==> config.mk <==
export PLATFORM = ihp-sg13g2
export DESIGN_NAME = timestamp_packet_generator
export DESIGN_NICKNAME = d
export VERILOG_FILES = /design/src/rtl/timestamp_packet_generator.sv
export SDC_FILE = /design/constraint.sdc
export NUM_CORES = 1
export LEC_CHECK = 0
export BUFFER_PORTS_ARGS = -buffer_cell sg13g2_buf_2
export CORE_MARGIN = 17
export CORE_UTILIZATION = 50
export CTS_CLUSTER_SIZE = 8
export DETAILED_ROUTE_END_ITERATION = 10
export PLACE_DENSITY = 0.83
export SYNTH_ARGS = -nofsm -noshare
export SYNTH_HDL_FRONTEND = slang
export SYNTH_SLANG_ARGS = --single-unit
==> constraint.sdc <==
create_clock -name clk -period 1.49 [get_ports clk]
set_clock_uncertainty 0.05 [all_clocks]
set_input_delay 0.0745 -clock clk [delete_from_list [all_inputs] [get_ports clk]]
set_output_delay 0.0745 -clock clk [all_outputs]
set_load 0.005 [all_outputs]
==> src/rtl/timestamp_packet_generator.sv <==
// timestamp_packet_generator: serializes T2-MI timestamp packets (type 0x20) from parallel fields.
// Optional CRC-32/MPEG-2 trailer enabled by defining T2MI_TS_CRC_EN.
`timescale 1ns/1ps
module timestamp_packet_generator #(
  parameter logic [7:0] TS_PACKET_TYPE = 8'h20,
  parameter int         GAP_CYCLES     = 2
) (
  input  logic        clk,
  input  logic        rst_n,
  input  logic        ts_valid,
  output logic        ts_ready,
  input  logic [3:0]  ts_bandwidth,
  input  logic [12:0] ts_utc_offset,
  input  logic [39:0] ts_seconds,
  input  logic [31:0] ts_subseconds,
  input  logic        tx_ready,
  output logic        packet_valid,
  output logic [7:0]  packet_type,
  output logic [7:0]  packet_data,
  output logic        packet_start,
  output logic        packet_end,
  output logic        ts_reject,
  output logic        tx_busy,
  output logic [7:0]  pkt_count
);
`ifdef T2MI_TS_CRC_EN
  typedef enum logic [2:0] {IDLE, START, PAYLOAD, CRC, END, GAP} state_t;
`else
  typedef enum logic [2:0] {IDLE, START, PAYLOAD, END, GAP} state_t;
`endif
  localparam logic [7:0] GAP_LAST = 8'(GAP_CYCLES > 0 ? GAP_CYCLES - 1 : 0);
  state_t      state, state_n;
  logic [3:0]  idx, idx_n;
  logic [7:0]  gcnt, gcnt_n;
  logic [3:0]  bw;
  logic [12:0] utco;
  logic [39:0] secs;
  logic [31:0] subsec;
  logic        accept;
  logic        valid_n, start_n, end_n, reject_n;
  logic [7:0]  type_n, data_n, count_n, pbyte;
  logic [95:0] payload, sh;
  assign payload  = {4'h0, bw, 3'b000, utco, secs, subsec};
  assign sh       = payload >> (7'd88 - {idx, 3'b000});
  assign pbyte    = sh[7:0];
  assign ts_ready = state == IDLE;
  assign tx_busy  = state != IDLE;
`ifdef T2MI_TS_CRC_EN
  logic [31:0] crc, crc_n;
  function automatic logic [31:0] crc_step(input logic [31:0] c, input logic [7:0] d);
    logic [31:0] r;
    r = c ^ {d, 24'h0};
    for (int i = 0; i < 8; i++) r = r[31] ? {r[30:0], 1'b0} ^ 32'h04C11DB7 : {r[30:0], 1'b0};
    return r;
  endfunction
`endif
  always_comb begin
    state_n  = state;
    idx_n    = idx;
    gcnt_n   = gcnt;
    accept   = 1'b0;
    valid_n  = 1'b0;
    start_n  = 1'b0;
    end_n    = 1'b0;
    reject_n = 1'b0;
    data_n   = 8'h00;
    type_n   = packet_type;
    count_n  = pkt_count;
`ifdef T2MI_TS_CRC_EN
    crc_n    = crc;
`endif
    case (state)
      IDLE: begin
        type_n = 8'h00;
        if (ts_valid && &ts_seconds) reject_n = 1'b1;
        else if (ts_valid) begin
          accept  = 1'b1;
          state_n = START;
        end
      end
      START: if (tx_ready) begin
        start_n = 1'b1;
        type_n  = TS_PACKET_TYPE;
        idx_n   = 4'd0;
        state_n = PAYLOAD;
`ifdef T2MI_TS_CRC_EN
        crc_n   = '1;
`endif
      end
      PAYLOAD: if (tx_ready) begin
        valid_n = 1'b1;
        data_n  = pbyte;
        idx_n   = idx == 4'd11 ? 4'd0 : idx + 4'd1;
`ifdef T2MI_TS_CRC_EN
        crc_n   = crc_step(crc, pbyte);
        state_n = idx == 4'd11 ? CRC : PAYLOAD;
`else
        state_n = idx == 4'd11 ? END : PAYLOAD;
`endif
      end
`ifdef T2MI_TS_CRC_EN
      CRC: if (tx_ready) begin
        valid_n = 1'b1;
        data_n  = crc[31:24];
        crc_n   = {crc[23:0], 8'h00};
        idx_n   = idx + 4'd1;
        state_n = idx == 4'd3 ? END : CRC;
      end
`endif
      END: if (tx_ready) begin
        end_n   = 1'b1;
        count_n = pkt_count + 8'd1;
        gcnt_n  = 8'd0;
        state_n = GAP_CYCLES == 0 ? IDLE : GAP;
      end
      GAP: begin
        type_n  = 8'h00;
        gcnt_n  = gcnt + 8'd1;
        state_n = gcnt == GAP_LAST ? IDLE : GAP;
      end
      default: state_n = IDLE;
    endcase
  end
  always_ff @(posedge clk or negedge rst_n) begin
    if (!rst_n) begin
      state        <= IDLE;
      idx          <= 4'd0;
      gcnt         <= 8'd0;
      bw           <= 4'h0;
      utco         <= 13'h0;
      secs         <= 40'h0;
      subsec       <= 32'h0;
      packet_valid <= 1'b0;
      packet_start <= 1'b0;
      packet_end   <= 1'b0;
      ts_reject    <= 1'b0;
      packet_type  <= 8'h00;
      packet_data  <= 8'h00;
      pkt_count    <= 8'h00;
`ifdef T2MI_TS_CRC_EN
      crc          <= '1;
`endif
    end else begin
      state        <= state_n;
      idx          <= idx_n;
      gcnt         <= gcnt_n;
      packet_valid <= valid_n;
      packet_start <= start_n;
      packet_end   <= end_n;
      ts_reject    <= reject_n;
      packet_type  <= type_n;
      packet_data  <= data_n;
      pkt_count    <= count_n;
`ifdef T2MI_TS_CRC_EN
      crc          <= crc_n;
`endif
      if (accept) begin
        bw     <= ts_bandwidth;
        utco   <= ts_utc_offset;
        secs   <= ts_seconds;
        subsec <= ts_subseconds;
      end
    end
  end
endmodule

==> results.md, run 1 <==
* I/O Pins at 123
* Number of global-route vias before repair at 4,728
* Worst IR Drop VDD at 12.7 mV
* Max-fanout violation count at 1
* Cells on Worst Hold Path at 4
* Setup violation total in the final timing report at 0
* Avg Cell Area, Syn at 25.8 µm²
* Fin. Hold Viols at 0
* Area share of and/or/nand/nor cells after synthesis at 7.87%
* Post-synth top area share at 58.2%
* Area leader, netlist: dfrbpq_1
* Hold WS at 93.9 ps
* Power after layout at 15.3 mW
* Clock-pin slew on the worst setup and hold paths at 30 ps
* Crit-path slowest cell: dlygate4sd3_1
* Synth cell count leaders: 125 x dfrbpq_1, 90 x mux2_1, 20 x mux4_1
* Pre-antenna DRT Iters at 4
* Die area at 32,100 µm²
* Mean routed wirelength per cell at 35.1 µm
* Nets at 791
* Post-CTS setup buffer count at 0
* Worst path buffer plus inverter count at 4
* Global route overflow at 0
* Slew Viols, Final at 0
* Hold Crit Class: in2reg
* Sink Count at 125
* Compound-Gate Fraction of Synth Area at 2.10%
* CP Capture Type: register
* Drt via density at 6.29
* DIE WIDTH at 179 µm
* Top cells by area, synth: dfrbpq_1 58%, mux2_1 16%, mux4_1 7.2%
* Reg-to-Reg End: idx[1]
* Main combinational cell family by area after synthesis: multiplexers
* Status: finished, violations left
* Static Leak at 517 nW
* Wl on Metal2 at 13.6 mm
* Setup crit start kind: input pin
* Share of layout cells above drive strength 1 at 28.3%
* Largest net degree at the start of global routing at 17
* Tightest Pin Transition at 328 ps
* Slew HR at 86.9%
* DR DRC count at 0
* Final instance area at 14,700 µm²
* Area delta synth->final at 40.0%
* DR vias at 4,394
* CTS Buf Count at 49
* Top layer in use: Metal4
* Power per Cell Area at 1040 nW/µm²
* Gr usage total at 10.3%
* Finished Layout Cells at 699
* Wire length on Metal3 at 9.87 mm
* Register-to-Register Path Depth at 5
* Yosys cell types at 33
* Main flop type after synthesis: dfrbpq_1
* FP Rows at 37
* PortBufs at 115
* Critical Path RT at 1680 ps
* Pre-CTS WS at 22.7 ps
* Unrepaired setup endpoints after global routing: no
* Core area at 20,200 µm²
* Most frequent cell after synthesis: dfrbpq_1
* Gpl congestion at 0.567
* Failing checks: max-fanout violations
* Final critical-path required period at 1490 ps
* Placed cell count at 555
* Crit path top cell by count: nand3_1
* Sequential fraction of the synthesis area at 58.2%
* Initial antenna violation count at 0
* 1st-iter DRT viols at 222
* CTS tree: built
* Die H at 179 µm
* Critical path type: in2reg
* CP top delay family: buffers and inverters
* Sum Neg Setup Slack at 0 ps
* Cell count after synthesis at 407
* Critical-path maximum fanout at 7
* Fin crit share at 99.7%
* # fillers at 698
* Clock buffer depth at 3
* CTS root buf: buf_8
* Number of H-tree levels at 5
* Setup slack, reg-to-reg at 150 ps
* First-pass GRT wire length at 36.2 mm
* WL final at 24.5 mm
* Post-layout util at 72.9%
* Ys Warns at 1
* Hpwl dp at 15.7 mm
* N_diodes at 0
* Wire length on Metal4 at 1.10 mm
* # Taps at 0
* Initial Utilization at 52.1%
* WHS Endpoint: subsec[18]
* Crit-path cells: dlygate4sd3_1 > buf_2 > nand4_1 > nor4_2 > nand3_1 > nand3_1 > buf_4 > buf_1 > mux2_2
* Max Fclk at 0.673 GHz
* Yosys reg bits at 125
* Synth Cell Area at 10,500 µm²
* Placed cell area at 11,700 µm²
* Worst hold start: ts_valid
* Slowest Stage Delay on Critical Path at 350 ps
* Worst reg2reg startpoint: state[2]
* Mux contribution to synthesized area at 24.7%
* Clock Latency Late Sink at 360 ps
* DRT antenna net count at 0
* Xor/xnor cell area share of the yosys netlist at 1.93%
* Final WS setup at 4.06 ps
* Max Cap Violations at 0
* Crit path arrival time at 1680 ps
-- cells by family after synthesis --
family	count (synthesis)
buffers and inverters	40
multiplexers	120
XOR/XNOR	14
other	1
AND/OR/NAND/NOR	85
AO/OA/AOI/OAI	22
flip-flops	125
-- power breakdown --
group          internal (mW)  switching [mW]  total [mW]
registers               6.59           0.690        7.28
logic                   2.27            1.30        3.57
clock network           3.18            1.31        4.49
total                   12.0            3.30        15.3
-- worst min-delay path: stages --
cell and delay (ps):
buf_2 90, nand3_1 80, buf_8 100, mux2_1 90
-- layout make-up --
| cell class | instances | area, µm² | area share [%] |
|---|---|---|---|
| Tie cell | 7 | 50.8 | 0.345 |
| Clock inverter | 3 | 16.3 | 0.111 |
| Inverter | 6 | 34.5 | 0.234 |
| Timing Repair Buffer | 268 | 3140 | 21.3 |
| Multi-Input combinational cell | 241 | 3850 | 26.2 |
| Sequential cell | 125 | 6130 | 41.6 |
| Clock buffer | 49 | 1500 | 10.2 |
-- timing repair --
action	CTS	global route
hold buffers	92	0
setup endpoints to repair	0	47
gates resized for setup	0	10
endpoints found under the hold margin	95	0
-- placed cells by master (no fill, tap or decap), drive strengths merged --
master,Yosys,routed
a22oi,4,4
nand2b,5,5
nand3b,6,6
nor3,3,3
dlygate4sd2,0,1
mux4,20,20
a221oi,2,2
buf,34,225
nand3,11,11
o21ai,7,7
a21o,1,1
and3,2,2
a21oi,8,8
and2,4,4
nand4,12,12
mux2,100,100
nor2b,7,7
nand2,15,15
xor2,8,8
or4,2,2
nor2,13,13
dfrbpq,125,125
tielo,1,7
xnor2,6,6
inv,6,9
dlygate4sd3,0,91
and4,1,1
nor4,4,4
-- per-layer routing --
layer | GRT usage (%) | vias to the layer above
Metal1 | - | 2173
Metal2 | 27.2 | 2095
Metal3 | 14.8 | 126
Metal4 | 0.844 | 0
Metal5 | 0 | -
-- registers in the layout, summed over array words and instances (netlist names), 4 cells and up --
name         flops
pkt_count        8
utco            13
secs            40
gcnt             8
packet_data      8
bw               4
subsec          32
idx              4
-- how the worst max path moves through the flow --
stage                        start             end  slack, ps  depth (start not counted)
global route        ts_seconds[34]        secs[16]          7                          9
floorplan                   idx[0]  packet_data[6]        320                          6
global placement    ts_seconds[31]        secs[21]         50                          8
detailed placement  ts_seconds[30]           bw[2]         20                          8
CTS                 ts_seconds[29]        secs[26]         10                          9
finish              ts_seconds[31]        secs[16]          4                          9
Power figures use the tool's default switching activity.
==> inputs of run 2 (changes only) <==
- PLACE_DENSITY: 0.83 -> 0.75
==> run 2 against run 1 <==
  * The flow still finishes with violations (max-fanout violations)
  * Sequential share of layout area up 0.10 points
  * Register-to-register slack worse by 20 ps
  * Critical path depth up 1
  * Worst setup slack better by 45 ps
  * First-iteration DRC count up 6.3%
  * Hold slack worse by 22 ps
  * Non-clock buffer count down 4
  * Power down 1.3%
  * Clock power down 1%
  * Highest routed layer unchanged
==> results.md, run 2 (same netlist as run 1, synthesis figures left out) <==
* Commonest cells after routing, fill and taps aside: 124 x dfrbpq_1, 123 x buf_2, 91 x dlygate4sd3_1
* Nets at 787
* Setup violation total in the final timing report at 0
* Setup slack, reg-to-reg at 130 ps
* Commonest non-fill, non-tap cell in the layout: dfrbpq_1
* Clock buffer depth at 3
* Critical Path RT at 1680 ps
* Gpl congestion at 0.539
* Hpwl dp at 15.6 mm
* Critical-path maximum fanout at 8
* # Taps at 0
* Crit path arrival time at 1630 ps
* Crit-path cells: dlygate4sd3_1 > buf_2 > nand4_1 > nor4_2 > nand3_1 > nand3_1 > buf_8 > buf_8 > buf_4 > mux2_1
* Max reg flops at 40
* Reg-to-Reg End: subsec[28]
* Number of H-tree levels at 5
* DR vias at 4,328
* CTS Buf Count at 49
* FP Rows at 37
* P_sw at 3.12 mW
* Max-fanout violation count at 1
* Register-to-Register Path Depth at 6
* CP Capture Type: register
* Hold Crit Class: in2reg
* CP top delay family: buffers and inverters
* Initial Utilization at 52.1%
* First-pass GRT wire length at 34.5 mm
* Static Leak at 508 nW
* Worst IR Drop VDD at 25.5 mV
* Clock power share at 29.3%
* Max Cap Violations at 0
* DR DRC count at 0
* 1st-iter DRT viols at 236
* Crit-path slowest cell: dlygate4sd3_1
* Seq pwr share at 47.7%
* Fin crit share at 96.7%
* Status: finished, violations left
* I/O Pins at 123
* N_diodes at 0
* Net Sw Frac at 20.6%
* Slowest Stage Delay on Critical Path at 360 ps
* Logic pwr share at 23.0%
* DRT antenna net count at 0
* PortBufs at 115
* WHS Endpoint: ts_reject
* Drt via density at 6.23
* Clock-pin slew on the worst setup and hold paths at 20 ps
* Clock Latency Late Sink at 360 ps
* Fin. Hold Viols at 0
* WL final at 22.9 mm
* Largest net degree at the start of global routing at 17
* DIE WIDTH at 179 µm
* Unrepaired setup endpoints after global routing: no
* Worst path buffer plus inverter count at 5
* Initial antenna violation count at 0
* Number of global-route vias before repair at 4,758
* Final WS setup at 48.8 ps
* Gr usage total at 9.68%
* Final critical-path required period at 1440 ps
* Tightest Pin Transition at 286 ps
* Worst reg2reg startpoint: state[2]
* Max Fclk at 0.694 GHz
* Core area at 20,200 µm²
* Critical path type: in2reg
* CTS tree: built
* Power per Cell Area at 1030 nW/µm²
* Area delta synth->final at 39.7%
* Share of layout cells above drive strength 1 at 28.9%
* Cells on Worst Hold Path at 6
* Die H at 179 µm
* Failing checks: max-fanout violations
* Biggest register: secs
* Pre-CTS WS at 46.9 ps
* Internal power at 12.0 mW
* Die area at 32,100 µm²
* Global route overflow at 0
* Post-layout util at 72.7%
* Slew Viols, Final at 0
* Setup crit start kind: input pin
* Mean routed wirelength per cell at 32.9 µm
* Worst hold start: ts_valid
* Sink Count at 125
* CTS root buf: buf_8
* Regs by FF count: secs (40), subsec (32), utco (13)
* Slew HR at 88.6%
* Sum Neg Setup Slack at 0 ps
* Pre-antenna DRT Iters at 4
[run 2: changes by cell type in the layout (fill, tap and decap cells not counted)]
| cell | delta |
|---|---|
| nor2b_2 | +1 |
| buf_8 | -1 |
| nor2b_1 | -1 |
| buf_2 | +3 |
| buf_1 | -6 |
[run 2: through the flow]
stage                     total power [mW]  cell area, µm²  std cells  hold slack, ps
after global routing                  15.7           14700        695            75.2
after CTS                             15.1           14600        695            71.0
after detailed placement              10.5           11600        551             217
after floorplan                       9.70           10600        413             110
final                                 15.2           14700        695            71.7
after global placement                10.4           11600        551             212
[run 2: worst max-delay path by stage]
stage | cells after the start | start | to
6_report | 10 | ts_seconds[29] | subsec[16]
5_1_grt | 10 | ts_seconds[33] | subsec[8]
4_1_cts | 6 | idx[1] | state[0]
3_5_place_dp | 8 | ts_seconds[30] | secs[16]
3_3_place_gp | 8 | ts_seconds[31] | secs[14]
2_1_floorplan | 6 | idx[0] | packet_data[6]
[run 2: area by class of cell]
class | instances | area [µm²]
multi-input combinational | 241 | 3860
tie | 7 | 50.8
clock inverter | 3 | 16.3
clock buffer | 49 | 1500
sequential | 125 | 6130
timing repair buffer | 264 | 3100
fill | 751 | 5510
inverter | 6 | 34.5
[run 2: worst reg2reg max path: stages, from the launching register on]
cell	delay [ps]
dfrbpq_1	240
nor3_1	230
nand3_1	240
buf_8	150
buf_8	90
buf_8	90
mux2_1	150
[run 2: what timing repair did]
action                                  CTS  global route
setup buffers                             0             0
hold buffers                             92             0
endpoints found under the hold margin    95             0
gates resized for setup                   0            14
endpoints found under the setup margin    0            53
[run 2: layer usage]
layer,GRT usage [%],vias to the layer above,wire length (µm)
Metal1,-,2170,-
Metal2,25.0,2050,12200
Metal3,14.6,108,9750
Metal4,0.225,0,945
Metal5,0,-,0
[run 2: power by group through the flow]
stage,Clock (mW),Combinational [mW],Sequential (mW)
after detailed placement,0,3.21,7.25
final,4.44,3.48,7.23
after floorplan,0,2.74,6.96
after global routing,4.64,3.74,7.36
after CTS,4.45,3.41,7.22
after global placement,0,3.16,7.20
